[config.mk]
export PLATFORM = asap7
export DESIGN_NAME = axis_frame_gen_flat
export DESIGN_NICKNAME = d
export VERILOG_FILES = /design/src/rtl/axis_frame_gen_if.sv /design/src/rtl/axis_frame_gen.sv /design/src/flat_wrapper.sv
export SDC_FILE = /design/constraint.sdc
export NUM_CORES = 1
export LEC_CHECK = 0
export BUFFER_PORTS_ARGS = -buffer_cell BUFx2_ASAP7_75t_R
export CORE_UTILIZATION = 54
export CORNER = TC
export DETAILED_ROUTE_END_ITERATION = 10
export PLACE_DENSITY = 0.79
export SYNTH_ARGS = -nofsm -noshare
export SYNTH_HDL_FRONTEND = slang
export SYNTH_SLANG_ARGS = --single-unit
export TNS_END_PERCENT = 5
[constraint.sdc]
# times in ps, capacitances in fF
create_clock -name axis_clk -period 500 [get_ports axis_clk]
set_clock_uncertainty 15 [all_clocks]
set_input_delay 25 -clock axis_clk [delete_from_list [all_inputs] [get_ports axis_clk]]
set_output_delay 25 -clock axis_clk [all_outputs]
set_load 2 [all_outputs]
[src/rtl/axis_frame_gen_if.sv]
// AXI4-Stream style handshake bundle used by the frame generator and its sink.
interface axis_frame_gen_if;
  logic        tvalid;
  logic [31:0] tdata;
  logic        tlast;
  logic        tready;

  modport master (
    output tvalid,
    output tdata,
    output tlast,
    input  tready
  );

  modport slave (
    input  tvalid,
    input  tdata,
    input  tlast,
    output tready
  );
endinterface

[src/rtl/axis_frame_gen.sv]
// Stream frame generator: emits runs of fixed-length frames (counter, fixed or PRBS-31 payload) with idle gaps.
// Optional feature macro AXIS_FRAME_GEN_PRBS_EN builds the PRBS-31 payload source for mode 2.
//
// state | meaning
// IDLE  | no run active, waiting for cfg_start
// SEND  | presenting words of the current frame
// GAP   | idle cycles between frames, tvalid low
module axis_frame_gen #(
  parameter int U_DLY = 1
) (
  input  logic                axis_clk,
  input  logic                rst_n,
  input  logic                cfg_start,
  input  logic                cfg_stop,
  input  logic [13:0]         cfg_frame_len,
  input  logic [15:0]         cfg_frame_num,
  input  logic [7:0]          cfg_gap,
  input  logic [1:0]          cfg_mode,
  input  logic [31:0]         cfg_fixed_word,
  axis_frame_gen_if.master    m_axis,
  output logic                busy,
  output logic [15:0]         frame_cnt
);

  // Output delay is a simulation-only notion; synthesized registers use zero delay.
  wire unused_u_dly = |U_DLY;

  typedef enum logic [1:0] {
    IDLE = 2'd0,
    SEND = 2'd1,
    GAP  = 2'd2
  } state_t;

  state_t      state_q, state_n;
  logic [13:0] len_q, len_n;
  logic [15:0] num_q, num_n;
  logic [7:0]  gap_q, gap_n;
  logic [1:0]  mode_q, mode_n;
  logic [31:0] fixed_q, fixed_n;
  logic [13:0] idx_q, idx_n;
  logic [15:0] fc_q, fc_n;
  logic [7:0]  gap_cnt_q, gap_cnt_n;
  logic        stop_q, stop_n;
  logic        tvalid_q, tvalid_n;
  logic [31:0] tdata_q, tdata_n;
  logic        tlast_q, tlast_n;

  logic        xfer;
  logic        load;
  logic [1:0]  ld_mode;
  logic [31:0] ld_fixed;
  logic [15:0] ld_fc;
  logic [13:0] ld_idx;
  logic [15:0] fc_inc;
  logic        run_done;

`ifdef AXIS_FRAME_GEN_PRBS_EN
  localparam logic [30:0] PRBS_SEED = 31'h7FFF_FFFF;

  logic [30:0] prbs_q, prbs_n;
  logic [30:0] prbs_src;
  logic [31:0] prbs_word;

  // Advance x^31+x^28+1 by 32 steps; first generated bit lands in word bit 31.
  function automatic logic [62:0] prbs_adv(input logic [30:0] s);
    logic [30:0] st;
    logic [31:0] w;
    logic        b;
    st = s;
    w  = '0;
    for (int i = 0; i < 32; i++) begin
      b  = st[30] ^ st[27];
      st = {st[29:0], b};
      w  = {w[30:0], b};
    end
    return {st, w};
  endfunction
`endif

  assign xfer   = tvalid_q & m_axis.tready;
  assign fc_inc = fc_q + 16'd1;

  always_comb begin
    state_n   = state_q;
    len_n     = len_q;
    num_n     = num_q;
    gap_n     = gap_q;
    mode_n    = mode_q;
    fixed_n   = fixed_q;
    idx_n     = idx_q;
    fc_n      = fc_q;
    gap_cnt_n = gap_cnt_q;
    stop_n    = stop_q;
    tvalid_n  = tvalid_q;
    tdata_n   = tdata_q;
    tlast_n   = tlast_q;
    load      = 1'b0;
    ld_fc     = fc_q;
    ld_idx    = 14'd0;
    run_done  = 1'b0;
    ld_mode   = (state_q == IDLE) ? cfg_mode : mode_q;
    ld_fixed  = (state_q == IDLE) ? cfg_fixed_word : fixed_q;

    case (state_q)
      IDLE: begin
        stop_n = 1'b0;
        if (cfg_start && (cfg_frame_len != 14'd0)) begin
          len_n    = cfg_frame_len;
          num_n    = cfg_frame_num;
          gap_n    = cfg_gap;
          mode_n   = cfg_mode;
          fixed_n  = cfg_fixed_word;
          fc_n     = 16'd0;
          idx_n    = 14'd0;
          state_n  = SEND;
          tvalid_n = 1'b1;
          tlast_n  = (cfg_frame_len == 14'd1);
          load     = 1'b1;
          ld_fc    = 16'd0;
        end
      end

      SEND: begin
        if (cfg_stop) stop_n = 1'b1;
        if (xfer) begin
          if (!tlast_q) begin
            idx_n   = idx_q + 14'd1;
            tlast_n = ((idx_q + 14'd1) == (len_q - 14'd1));
            load    = 1'b1;
            ld_idx  = idx_q + 14'd1;
          end else begin
            fc_n     = fc_inc;
            // A stop arriving with the last word still ends the run on this frame.
            run_done = ((num_q != 16'd0) && (fc_inc == num_q)) || stop_q || cfg_stop;
            if (run_done) begin
              state_n  = IDLE;
              stop_n   = 1'b0;
              tvalid_n = 1'b0;
              tlast_n  = 1'b0;
              tdata_n  = 32'd0;
            end else if (gap_q != 8'd0) begin
              state_n   = GAP;
              gap_cnt_n = gap_q;
              tvalid_n  = 1'b0;
              tlast_n   = 1'b0;
              tdata_n   = 32'd0;
            end else begin
              idx_n   = 14'd0;
              tlast_n = (len_q == 14'd1);
              load    = 1'b1;
              ld_fc   = fc_inc;
            end
          end
        end
      end

      GAP: begin
        if (cfg_stop) begin
          state_n = IDLE;
          stop_n  = 1'b0;
        end else if (gap_cnt_q == 8'd1) begin
          state_n  = SEND;
          idx_n    = 14'd0;
          tvalid_n = 1'b1;
          tlast_n  = (len_q == 14'd1);
          load     = 1'b1;
        end else begin
          gap_cnt_n = gap_cnt_q - 8'd1;
        end
      end

      default: begin
        state_n  = IDLE;
        tvalid_n = 1'b0;
        tlast_n  = 1'b0;
        tdata_n  = 32'd0;
      end
    endcase

    if (load) begin
      if (ld_mode == 2'd1) tdata_n = ld_fixed;
      else                 tdata_n = {ld_fc, 2'b00, ld_idx};
    end
  end

`ifdef AXIS_FRAME_GEN_PRBS_EN
  // Each run restarts from the seed; within a run the sequence carries across frames.
  always_comb begin
    prbs_src              = (state_q == IDLE) ? PRBS_SEED : prbs_q;
    {prbs_n, prbs_word}   = prbs_adv(prbs_src);
  end

  always_ff @(posedge axis_clk or negedge rst_n) begin
    if (!rst_n) begin
      prbs_q <= PRBS_SEED;
    end else if (load && (ld_mode == 2'd2)) begin
      prbs_q <= prbs_n;
    end
  end
`endif

  always_ff @(posedge axis_clk or negedge rst_n) begin
    if (!rst_n) begin
      state_q   <= IDLE;
      len_q     <= 14'd0;
      num_q     <= 16'd0;
      gap_q     <= 8'd0;
      mode_q    <= 2'd0;
      fixed_q   <= 32'd0;
      idx_q     <= 14'd0;
      fc_q      <= 16'd0;
      gap_cnt_q <= 8'd0;
      stop_q    <= 1'b0;
      tvalid_q  <= 1'b0;
      tdata_q   <= 32'd0;
      tlast_q   <= 1'b0;
    end else begin
      state_q   <= state_n;
      len_q     <= len_n;
      num_q     <= num_n;
      gap_q     <= gap_n;
      mode_q    <= mode_n;
      fixed_q   <= fixed_n;
      idx_q     <= idx_n;
      fc_q      <= fc_n;
      gap_cnt_q <= gap_cnt_n;
      stop_q    <= stop_n;
      tvalid_q  <= tvalid_n;
      tlast_q   <= tlast_n;
`ifdef AXIS_FRAME_GEN_PRBS_EN
      if (load && (ld_mode == 2'd2)) tdata_q <= prbs_word;
      else                           tdata_q <= tdata_n;
`else
      tdata_q   <= tdata_n;
`endif
    end
  end

  assign m_axis.tvalid = tvalid_q;
  assign m_axis.tdata  = tdata_q;
  assign m_axis.tlast  = tlast_q;
  assign busy          = (state_q != IDLE);
  assign frame_cnt     = fc_q;

endmodule

[src/flat_wrapper.sv]
// flat-port wrapper written by rule: the top's interface ports become plain ports
module axis_frame_gen_flat 
#(
  parameter int U_DLY = 1
)
  (axis_clk, rst_n, cfg_start, cfg_stop, cfg_frame_len, cfg_frame_num, cfg_gap, cfg_mode, cfg_fixed_word, busy, frame_cnt, m_axis_tvalid, m_axis_tdata, m_axis_tlast, m_axis_tready);
  axis_frame_gen_if m_axis_i ();
  input  logic axis_clk;
  input  logic rst_n;
  input  logic cfg_start;
  input  logic cfg_stop;
  input  logic [13:0] cfg_frame_len;
  input  logic [15:0] cfg_frame_num;
  input  logic [7:0] cfg_gap;
  input  logic [1:0] cfg_mode;
  input  logic [31:0] cfg_fixed_word;
  output logic busy;
  output logic [15:0] frame_cnt;
  output wire logic [$bits(m_axis_i.tvalid)-1:0] m_axis_tvalid;
  output wire logic [$bits(m_axis_i.tdata)-1:0] m_axis_tdata;
  output wire logic [$bits(m_axis_i.tlast)-1:0] m_axis_tlast;
  input wire logic [$bits(m_axis_i.tready)-1:0] m_axis_tready;
  assign m_axis_tvalid = m_axis_i.tvalid;
  assign m_axis_tdata = m_axis_i.tdata;
  assign m_axis_tlast = m_axis_i.tlast;
  assign m_axis_i.tready = m_axis_tready;
  axis_frame_gen #(.U_DLY(U_DLY)) u_core (.axis_clk(axis_clk), .rst_n(rst_n), .cfg_start(cfg_start), .cfg_stop(cfg_stop), .cfg_frame_len(cfg_frame_len), .cfg_frame_num(cfg_frame_num), .cfg_gap(cfg_gap), .cfg_mode(cfg_mode), .cfg_fixed_word(cfg_fixed_word), .m_axis(m_axis_i), .busy(busy), .frame_cnt(frame_cnt));
endmodule
==> reports/results.tsv, run 1 <==
metric	value	unit
power	0.00209	W
cts.path.max_buffers	2	
min_to	u_core.stop_q$_DFFE_PN0P_	
drt_first_pass_iters	6	
path_clk_slew	18	ps
vias_per_cell	7.29	
pwr_density_cell	11200	mW/mm^2
portBuffers	127	
dr_wl_m4	519	um
p_leak	140	nW
worstSkewPairLatency	86	ps
min_period	488	ps
wl	3650	um
yosysSeqAreaShare	0.391	
slowest_delay	71	ps
worstPathArrival	536	ps
reg2reg_depth	9	
final_cell_mix	413 x BUFx2, 147 x DFFASRHQNx1, 147 x TIEHIx1	
die_w	18.2	um
avgSynthCellArea	0.138	um^2
async_reset_ff_frac	1.00	
path_cells	OR4x1 -> BUFx3 -> NOR3x1 -> XNOR2x2 -> AO221x1 -> OR5x2 -> AO21x1 -> OA211x2 -> OAI22x1	
post-cts-setup-buffers	0	
crit_path_max_fanout	9	
critPathRequiredTime	547	ps
cts_root_buf	BUFx4	
critPathLaunchType	register	
grt_max_degree	86	
area_growth	30.9	%
nets	1658	
htree_levels	4	
wl_m3	1830	um
maxSlewViolCount	0	
ys_types	41	
rrSetupSlack	12	ps
boundaryPins	128	
wire_per_inst	2.14	um
die_area	333	um^2
synth_cells	1030	
start_util	0.552	
tightest_slew	187	ps
power.switching	0.000832	W
min_from	cfg_stop	
end_kind	register	
fp.dieH	18.2	um
tns	0	ps
p_sw_frac	0.398	
crit_type	reg2reg	
period_share	0.976	
n_antenna_cell	0	
max_freq	2050	MHz
vias	12471	
hold_viol	0	
max-slew-margin-rel	0.416	
core	258	um^2
drive_above_1_share	0.428	
holdPathStages	6	
ys.flop_type	DFFASRHQNx1	
top_layer	M5	
outcome	finished, final reports clean	
final_common_cell	BUFx2	
place_congestion	0.599	
syn_area	143	um^2
drc	0	
grt.total_usage	0.132	
grt_overflow	0	
rsz0062_at_grt	false	
rr_startpoint	u_core.frame_cnt[7]$_DFFE_PN0P_	
crit_slowest_cell	OR5x2	
drv_cap	0	
rows	59	
regToRegEndpoint	u_core.gap_cnt_q[1]$_DFFE_PN0P_	
cts_buffers	17	
cts_tree	done	
drtAntennaViolNets	0	
wl_m2	1210	um
cts_sinks	147	
grt_pass1_wl	5770	um
pwr-share-comb	0.541	
internal_power	0.00126	W
grt_pass1_vias	11430	
dr.first_iter.drc_count	273	
synth-seq-cells	147	
synth_warnings	1	
place_hpwl	2450	um
hold_path_class	in2reg	
pwr-share-clk	0.161	
p_seq_frac	0.299	
peakVddDrop	0.00622	V
setup_viol	0	
sequential cells by signal, indices dropped and copies added (netlist names), 2 cells and up:
| name | count |
|---|---|
| u_core.mode_q | 2 |
| u_core.state_q | 2 |
| u_core.idx_q | 14 |
| u_core.frame_cnt | 16 |
| u_core.num_q | 16 |
| u_core.fixed_q | 32 |
| u_core.gap_q | 8 |
| u_core.gap_cnt_q | 8 |
| u_core.len_q | 14 |
| u_core.m_axis.tdata | 32 |
worst max-delay path, delay by kind of cell, from the launching register on:
family,cells,cell delay (ps)
flops,1,62
buf+inv,1,35
compound gates,4,153
xor+xnor,1,43
simple gates,3,153
what timing repair did:
item / CTS / global route
setup endpoints to repair: 0 / 10
hold buffers: 286 / 1
endpoints found under the hold margin: 184 / 1
cells in the mapped netlist, drive strengths merged, types with 9 or more instances:
| cell | n | area [um^2] |
|---|---|---|
| AND2 | 29 | 2.54 |
| AND3 | 56 | 4.90 |
| AND4 | 18 | 1.84 |
| AND5 | 9 | 1.05 |
| AO21 | 145 | 12.7 |
| AO22 | 16 | 2.10 |
| AO221 | 15 | 2.19 |
| AO32 | 17 | 1.98 |
| AOI21 | 14 | 1.63 |
| BUF | 66 | 5.12 |
| DFFASRHQN | 147 | 55.7 |
| INV | 95 | 4.16 |
| NAND2 | 46 | 4.08 |
| NOR2 | 84 | 7.35 |
| OA21 | 46 | 4.69 |
| OA211 | 22 | 2.57 |
| OA31 | 10 | 2.19 |
| OAI21 | 21 | 2.45 |
| OAI22 | 10 | 1.46 |
| OR2 | 17 | 1.49 |
| OR3 | 32 | 2.81 |
| OR4 | 17 | 1.74 |
| XNOR2 | 48 | 7.71 |
| XOR2 | 14 | 2.25 |
layer usage:
layer  GRT usage  vias to the layer above
M6             0                        0
M1             -                     4591
M7             0                        -
M3         0.274                     1105
M4        0.0331                      113
M2         0.309                     6662
M5        0.0268                        0
kinds of logic (layout without fill, tap and decap cells):
group | after synthesis | count (layout) | share of synthesized area
compound gates | 336 | 336 | 0.264
simple gates | 323 | 323 | 0.210
buf+inv | 161 | 578 | 0.0651
flops | 147 | 147 | 0.391
xor+xnor | 62 | 62 | 0.0699
other cells | 1 | 147 | 0.000307
through the flow:
step / worst slack [ps] / hold WS (ps) / utilization / instance area [um^2] / std cells
2_1_floorplan: 14.7 / -11.2 / - / 149 / 1176
3_3_place_gp: 23.9 / 34.5 / 0.620 / 160 / 1393
3_5_place_dp: 18.5 / 34.8 / 0.620 / 160 / 1393
4_1_cts: 14.6 / 1.61 / 0.723 / 186 / 1710
5_1_grt: 3.25 / 2.78 / 0.723 / 187 / 1711
6_report: 11.8 / 4.73 / 0.723 / 187 / 1711
final cells by class:
| cell class | count | area, um^2 |
|---|---|---|
| multi-input combinational | 721 | 77.5 |
| fill | 1241 | 71.5 |
| sequential | 147 | 55.7 |
| timing repair buffer | 452 | 33.9 |
| tie | 147 | 6.43 |
| clock buffer | 23 | 4.43 |
| inverter | 95 | 4.16 |
| tap | 118 | 3.44 |
| clock inverter | 8 | 0.977 |
worst max-delay path by stage:
stage	from	endpoint	slack [ps]	cells after the start
global placement	u_core.frame_cnt[7]$_DFFE_PN0P_	u_core.gap_cnt_q[1]$_DFFE_PN0P_	24	9
floorplan	u_core.frame_cnt[7]$_DFFE_PN0P_	u_core.idx_q[10]$_DFFE_PN0P_	15	10
CTS	u_core.frame_cnt[7]$_DFFE_PN0P_	u_core.gap_cnt_q[1]$_DFFE_PN0P_	15	9
finish	u_core.frame_cnt[7]$_DFFE_PN0P_	u_core.gap_cnt_q[1]$_DFFE_PN0P_	12	9
detailed placement	u_core.frame_cnt[7]$_DFFE_PN0P_	u_core.gap_cnt_q[1]$_DFFE_PN0P_	18	9
global route	u_core.frame_cnt[7]$_DFFE_PN0P_	u_core.m_axis.tdata[13]$_DFFE_PN0P_	3	9
power by group through the flow:
stage / logic [W] / clock network [W] / registers [W]
6_report: 0.00113 / 0.000336 / 0.000625
5_1_grt: 0.00118 / 0.000348 / 0.000633
4_1_cts: 0.00111 / 0.000337 / 0.000621
3_5_place_dp: 0.000995 / 0 / 0.000627
3_3_place_gp: 0.000983 / 0 / 0.000626
2_1_floorplan: 0.000869 / 0 / 0.000607
(Power assumes the default switching activity.)
==> run 2, diff against run 1 <==
CORE_UTILIZATION = 60   (was 54)
PLACE_DENSITY = 0.93   (was 0.79)
clock period = 540 ps   (was 500 ps; I/O delays follow)
==> reports/results.tsv, run 2 (synthesis results as in run 1) <==
metric	value	unit	change
outcome	finished, final reports clean		
grt_max_degree	67		-22%
final_common_cell	BUFx2		
holdPathStages	6		unchanged
cts_sinks	147		unchanged
dr.first_iter.drc_count	376		+38%
worstSkewPairLatency	87	ps	about the same
drv_cap	0		unchanged
wl_m3	1970	um	+7.2%
nets	1633		-1.5%
tightest_slew	207	ps	+19.9 ps
rsz0062_at_grt	false		
drtAntennaViolNets	0		unchanged
setup_slack	17.3	ps	+5.49 ps
wire_per_inst	2.26	um	+6.0%
maxSlewViolCount	0		unchanged
portBuffers	127		unchanged
min_to	u_core.fixed_q[18]$_DFFE_PN0P_		
drive_above_1_share	0.418		-0.00976
place_congestion	0.618		+3.2%
critPathLaunchType	register		
crit_type	reg2reg		
hold_viol	0		unchanged
grt_pass1_vias	11562		+1.2%
cts.path.max_buffers	2		unchanged
power	0.00193	W	-7.7%
rrSetupSlack	17	ps	+5 ps
n_antenna_cell	0		unchanged
reg2reg_depth	9		unchanged
hold_path_class	in2reg		
vias_per_cell	7.59		+4.2%
regToRegEndpoint	u_core.m_axis.tdata[4]$_DFFE_PN0P_		
peakVddDrop	0.00488	V	-22%
grt_pass1_wl	5890	um	+2.0%
drc	0		unchanged
cts_buffers	17		unchanged
wl	3800	um	+4.1%
critPathRequiredTime	601	ps	+54 ps
rows	56		-5.1%
dr_wl_m4	603	um	+16%
grt.total_usage	0.151		+0.0191
final_cell_mix	404 x BUFx2, 147 x DFFASRHQNx1, 147 x TIEHIx1		
dp_worst_setup_slack	35.2	ps	+16.7 ps
worstPathArrival	584	ps	+49 ps
crit_start	u_core.frame_cnt[2]$_DFFE_PN0P_		
path_clk_slew	17	ps	about the same
multi_input_area	77.5	um^2	about the same
min_from	cfg_fixed_word[18]		
max_freq	1910	MHz	-6.6%
area_growth	29.0	%	
cts_root_buf	BUFx4		
die_area	303	um^2	-8.9%
end_kind	register		
grt_overflow	0		unchanged
fp.dieH	17.4	um	-4.6%
period_share	0.968		-0.00843
pwr_density_cell	10500	mW/mm^2	-6.4%
start_util	0.615		+0.0624
vias	12759		+2.3%
final_cells	1680		-1.8%
p_leak	137	nW	-2.7%
place_inst	1374		-1.4%
die_w	17.4	um	-4.6%
tns	0	ps	unchanged
wl_m2	1110	um	-8.1%
top_layer	M5		
htree_levels	4		unchanged
boundaryPins	128		unchanged
max-slew-margin-rel	0.354		-0.0621
rr_startpoint	u_core.frame_cnt[2]$_DFFE_PN0P_		
min_period	523	ps	+34.5 ps
place_hpwl	2400	um	-2.1%
setup_viol	0		unchanged
drt_first_pass_iters	4		-2
core	232	um^2	-10%
cts_tree	done		
crit_path_max_fanout	26		+17
final-seq-area	55.7	um^2	unchanged
fillers	885		-29%
==> run 2: through the flow <==
stage	cell area (um^2)	hold slack, ps	utilization
3_3_place_gp	159	36.5	0.685
5_1_grt	184	0.216	0.793
6_report	184	2.88	0.793
2_1_floorplan	149	-9.16	-
3_5_place_dp	159	36.7	0.685
4_1_cts	183	0.0268	0.790
==> run 2: cell type report <==
cell class                 count  area share
inverter                      95      0.0226
timing repair buffer         427       0.173
clock inverter                 6     0.00293
tie                          147      0.0350
sequential                   147       0.303
tap                          112      0.0178
clock buffer                  25      0.0240
multi-input combinational    721       0.422
==> run 2: what timing repair did <==
item,CTS,global route
setup buffers,0,0
endpoints found under the hold margin,183,10
endpoints found under the setup margin,0,0
hold buffers,265,10
==> run 2: per-layer routing <==
layer	vias up	global-route usage
M1	4542	-
M2	6697	0.335
M3	1366	0.325
M4	154	0.0394
M5	0	0.0344
M6	0	0
M7	-	0
==> run 2: worst max-delay path by stage <==
stage	cells past startpoint	end	slack (ps)
after floorplan	10	u_core.idx_q[10]$_DFFE_PN0P_	55
after global placement	9	u_core.gap_cnt_q[1]$_DFFE_PN0P_	41
after detailed placement	9	u_core.gap_cnt_q[1]$_DFFE_PN0P_	35
after CTS	9	u_core.gap_cnt_q[1]$_DFFE_PN0P_	27
after global routing	9	u_core.m_axis.tdata[3]$_DFFE_PN0P_	13
final	9	u_core.m_axis.tdata[4]$_DFFE_PN0P_	17
==> run 2: worst max-delay path, stage by stage, from the launching register on <==
cell,delay (ps)
DFFASRHQNx1,64
OR4x1,72
BUFx3,45
OR3x1,43
AO32x1,43
AO211x2,26
OR5x1,60
AO21x1,35
AO21x2,55
AO22x1,46
==> run 2: power by group <==
part           internal, W  switching [W]
registers         0.000458       0.000126
logic             0.000523       0.000522
clock network     0.000170       0.000129
total              0.00115       0.000778
==> run 3, diff against run 2 <==
ABC_AREA = 1   (was not set)
BUFFER_PORTS_ARGS = not set   (was -buffer_cell BUFx2_ASAP7_75t_R)
CELL_PAD_IN_SITES_DETAIL_PLACEMENT = 1   (was not set)
CELL_PAD_IN_SITES_GLOBAL_PLACEMENT = 1   (was not set)
CORE_UTILIZATION = 51   (was 60)
DONT_BUFFER_PORTS = 1   (was not set)
PLACE_DENSITY = 0.92   (was 0.93)
==> reports/results.tsv, run 3 <==
metric	value	unit	change
cts_buffers	17		unchanged
worstPathArrival	595	ps	+11 ps
max_freq	1850	MHz	-3.3%
outcome	finished with violations		
critPathCapture	u_core.idx_q[4]$_DFFE_PN0P_		
place_congestion	0.579		-6.4%
tightest_slew	227	ps	+19.7 ps
grt_pass1_vias	11792		+2.0%
cts_tree	done		
hold_path_class	in2reg		
yosysSeqAreaShare	0.379		-0.0124
final_cells	1730		+3.0%
ys_top_cells_by_count	155 x NOR2x1, 152 x AO21x1, 147 x DFFASRHQNx1		
wl_m3	2770	um	+41%
reg2reg_depth	15		+6
cts.path.max_buffers	2		unchanged
critPathLaunchType	register		
pwr-share-clk	0.142		-0.013
nets	1670		+2.3%
internal_power	0.00119	W	+3.8%
min_period	541	ps	+17.8 ps
end_kind	register		
die_area	361	um^2	+19%
maxSlewViolCount	0		unchanged
synth_top_cell_area_share	0.379		-0.0124
period_share	1.00		+0.0330
grt_overflow	0		unchanged
synth_most_common_cell	NOR2x1		
final_cell_mix	349 x BUFx2, 155 x NOR2x1, 152 x AO21x1		
wire_per_inst	2.98	um	+32%
drtAntennaViolNets	0		unchanged
syn_area	147	um^2	+3.3%
vias	13251		+3.9%
pwr-share-comb	0.584		+0.042
setup_viol	1		+1
place_hpwl	2520	um	+5.1%
hold_viol	0		unchanged
start_util	0.519		-0.0961
rows	62		+11%
portBuffers	0		-100%
cts_root_buf	BUFx4		
power.switching	0.00101	W	+30%
ys.flop_type	DFFASRHQNx1		
n_antenna_cell	0		unchanged
setup_slack	-0.537	ps	-17.8 ps
drv_cap	0		unchanged
drc	0		unchanged
ys_types	34		-17%
dp_worst_setup_slack	30.0	ps	-5.14 ps
peakVddDrop	0.00385	V	-21%
power	0.00221	W	+15%
place_inst	1341		-2.4%
boundaryPins	128		unchanged
avgSynthCellArea	0.133	um^2	-4.0%
synth_warnings	1		unchanged
async_reset_ff_frac	1.00		unchanged
worstSkewPairLatency	91	ps	+5 ps
crit_type	reg2reg		
crit_path_max_fanout	18		-31%
wl	5160	um	+36%
regToRegEndpoint	u_core.idx_q[4]$_DFFE_PN0P_		
fp.dieH	19.0	um	+9.1%
rr_startpoint	u_core.frame_cnt[1]$_DFFE_PN0P_		
core	284	um^2	+22%
grt.total_usage	0.152		+0.00159
synth_cells	1108		+7.6%
p_sw_frac	0.459		+0.0560
htree_levels	4		unchanged
vias_per_cell	7.66		+0.85%
crit_start	u_core.frame_cnt[1]$_DFFE_PN0P_		
die_w	19.0	um	+9.1%
critPathRequiredTime	595	ps	-7 ps
rrSetupSlack	-0.5	ps	-18 ps
holdWs	4.46	ps	+1.58 ps
p_seq_frac	0.274		-0.029
pwr_density_cell	11900	mW/mm^2	+13%
max-slew-margin-rel	0.292		-0.0616
path_clk_slew	20	ps	+3 ps
cts_sinks	147		unchanged
p_leak	133	nW	-2.7%
grt_max_degree	148		+120%
min_from	cfg_stop		
violations	negative setup slack		
area_growth	26.4	%	
dr.first_iter.drc_count	370		-1.6%
synthTopCellsByArea	DFFASRHQNx1 38%, NOR2x1 9.2%, AO21x1 9.0%		
synth_top_cell_by_area	DFFASRHQNx1		
grt_pass1_wl	6900	um	+17%
drive_above_1_share	0.330		-0.0884
dr_wl_m4	667	um	+11%
synth-seq-cells	147		unchanged
final_common_cell	BUFx2		
drt_first_pass_iters	4		unchanged
wl_m2	1500	um	+35%
## run 3: cell count changes in the layout (fill, tap and decap cells not counted), sizes merged, moves of 30 or more
cell and change:
NOR2 +86, BUF -55, INV +55, OAI21 +55, XNOR2 -41, OA21 -32
XOR2 +30
## run 3: worst min-delay path by stage
stage                                endpoint  slack, ps  cells after the start
3_5_place_dp      u_core.gap_q[6]$_DFFE_PN0P_         -4                      0
3_3_place_gp   u_core.fixed_q[15]$_DFFE_PN0P_       -0.7                      0
4_1_cts           u_core.num_q[0]$_DFFE_PN0P_        -42                      3
2_1_floorplan   u_core.fixed_q[0]$_DFFE_PN0P_         -9                      0
5_1_grt          u_core.num_q[12]$_DFFE_PN0P_          2                      6
6_report            u_core.stop_q$_DFFE_PN0P_          4                      5
## run 3: logic make-up (layout without fill, tap and decap cells)
logic type / count (synthesis) / after routing / share of synthesized area
XOR/XNOR: 51 / 51 / 0.0559
other: 1 / 147 / 0.000297
flip-flops: 147 / 147 / 0.379
AND/OR/NAND/NOR: 384 / 384 / 0.257
buffers and inverters: 206 / 558 / 0.0821
AO/OA/AOI/OAI: 319 / 319 / 0.227
## run 3: stage by stage
step | instance area [um^2] | setup TNS [ps] | util
3_3_place_gp | 154 | 0 | 0.542
3_5_place_dp | 154 | 0 | 0.542
5_1_grt | 186 | -22.4 | 0.656
2_1_floorplan | 154 | 0 | -
6_report | 186 | -0.537 | 0.656
4_1_cts | 180 | 0 | 0.634
## run 3: repair_timing
item                                    in CTS  in global routing
endpoints found under the setup margin       0                 38
setup buffers                                0                  7
hold buffers                               275                 75
hold endpoints to repair                   256                 56
## run 3: cell type report
| cell class | instances | area, um^2 |
|---|---|---|
| Fill cell | 2218 | 97.7 |
| Multi-Input combinational cell | 754 | 79.4 |
| Sequential cell | 147 | 55.7 |
| Timing Repair Buffer | 378 | 28.4 |
| Inverter | 148 | 6.53 |
| Tie cell | 147 | 6.43 |
| Clock buffer | 19 | 3.62 |
| Tap cell | 124 | 3.62 |
| Clock inverter | 13 | 2.45 |
## run 3: power groups by stage
stage	Combinational (W)	Sequential (W)	Clock, W
final	0.00129	0.000606	0.000313
after floorplan	0.000993	0.000576	0
after global placement	0.00103	0.000595	0
after global routing	0.00133	0.000611	0.000320
after detailed placement	0.00105	0.000598	0
after CTS	0.00120	0.000592	0.000306
## run 3: routing by layer
metal  global-route usage  up-vias
M3                  0.339     1340
M7                      0        -
M4                 0.0411      180
M2                  0.319     7280
M6                      0        2
M1                      -     4444
M5                 0.0407        5
## run 3: worst max-delay path: stages, from the launching register on
cell and delay, ps:
DFFASRHQNx1 81, NOR2x2 33, NAND2x2 34, NOR2x2 30, XOR2x1 36, XOR2x2 45, NAND2x1 12, NOR2x1 16
NAND2x1 13, OAI21x1 28, NOR2x2 21, AOI21x1 22, OA21x2 45, BUFx6f 36, NOR2x1 25, NOR2x2 14
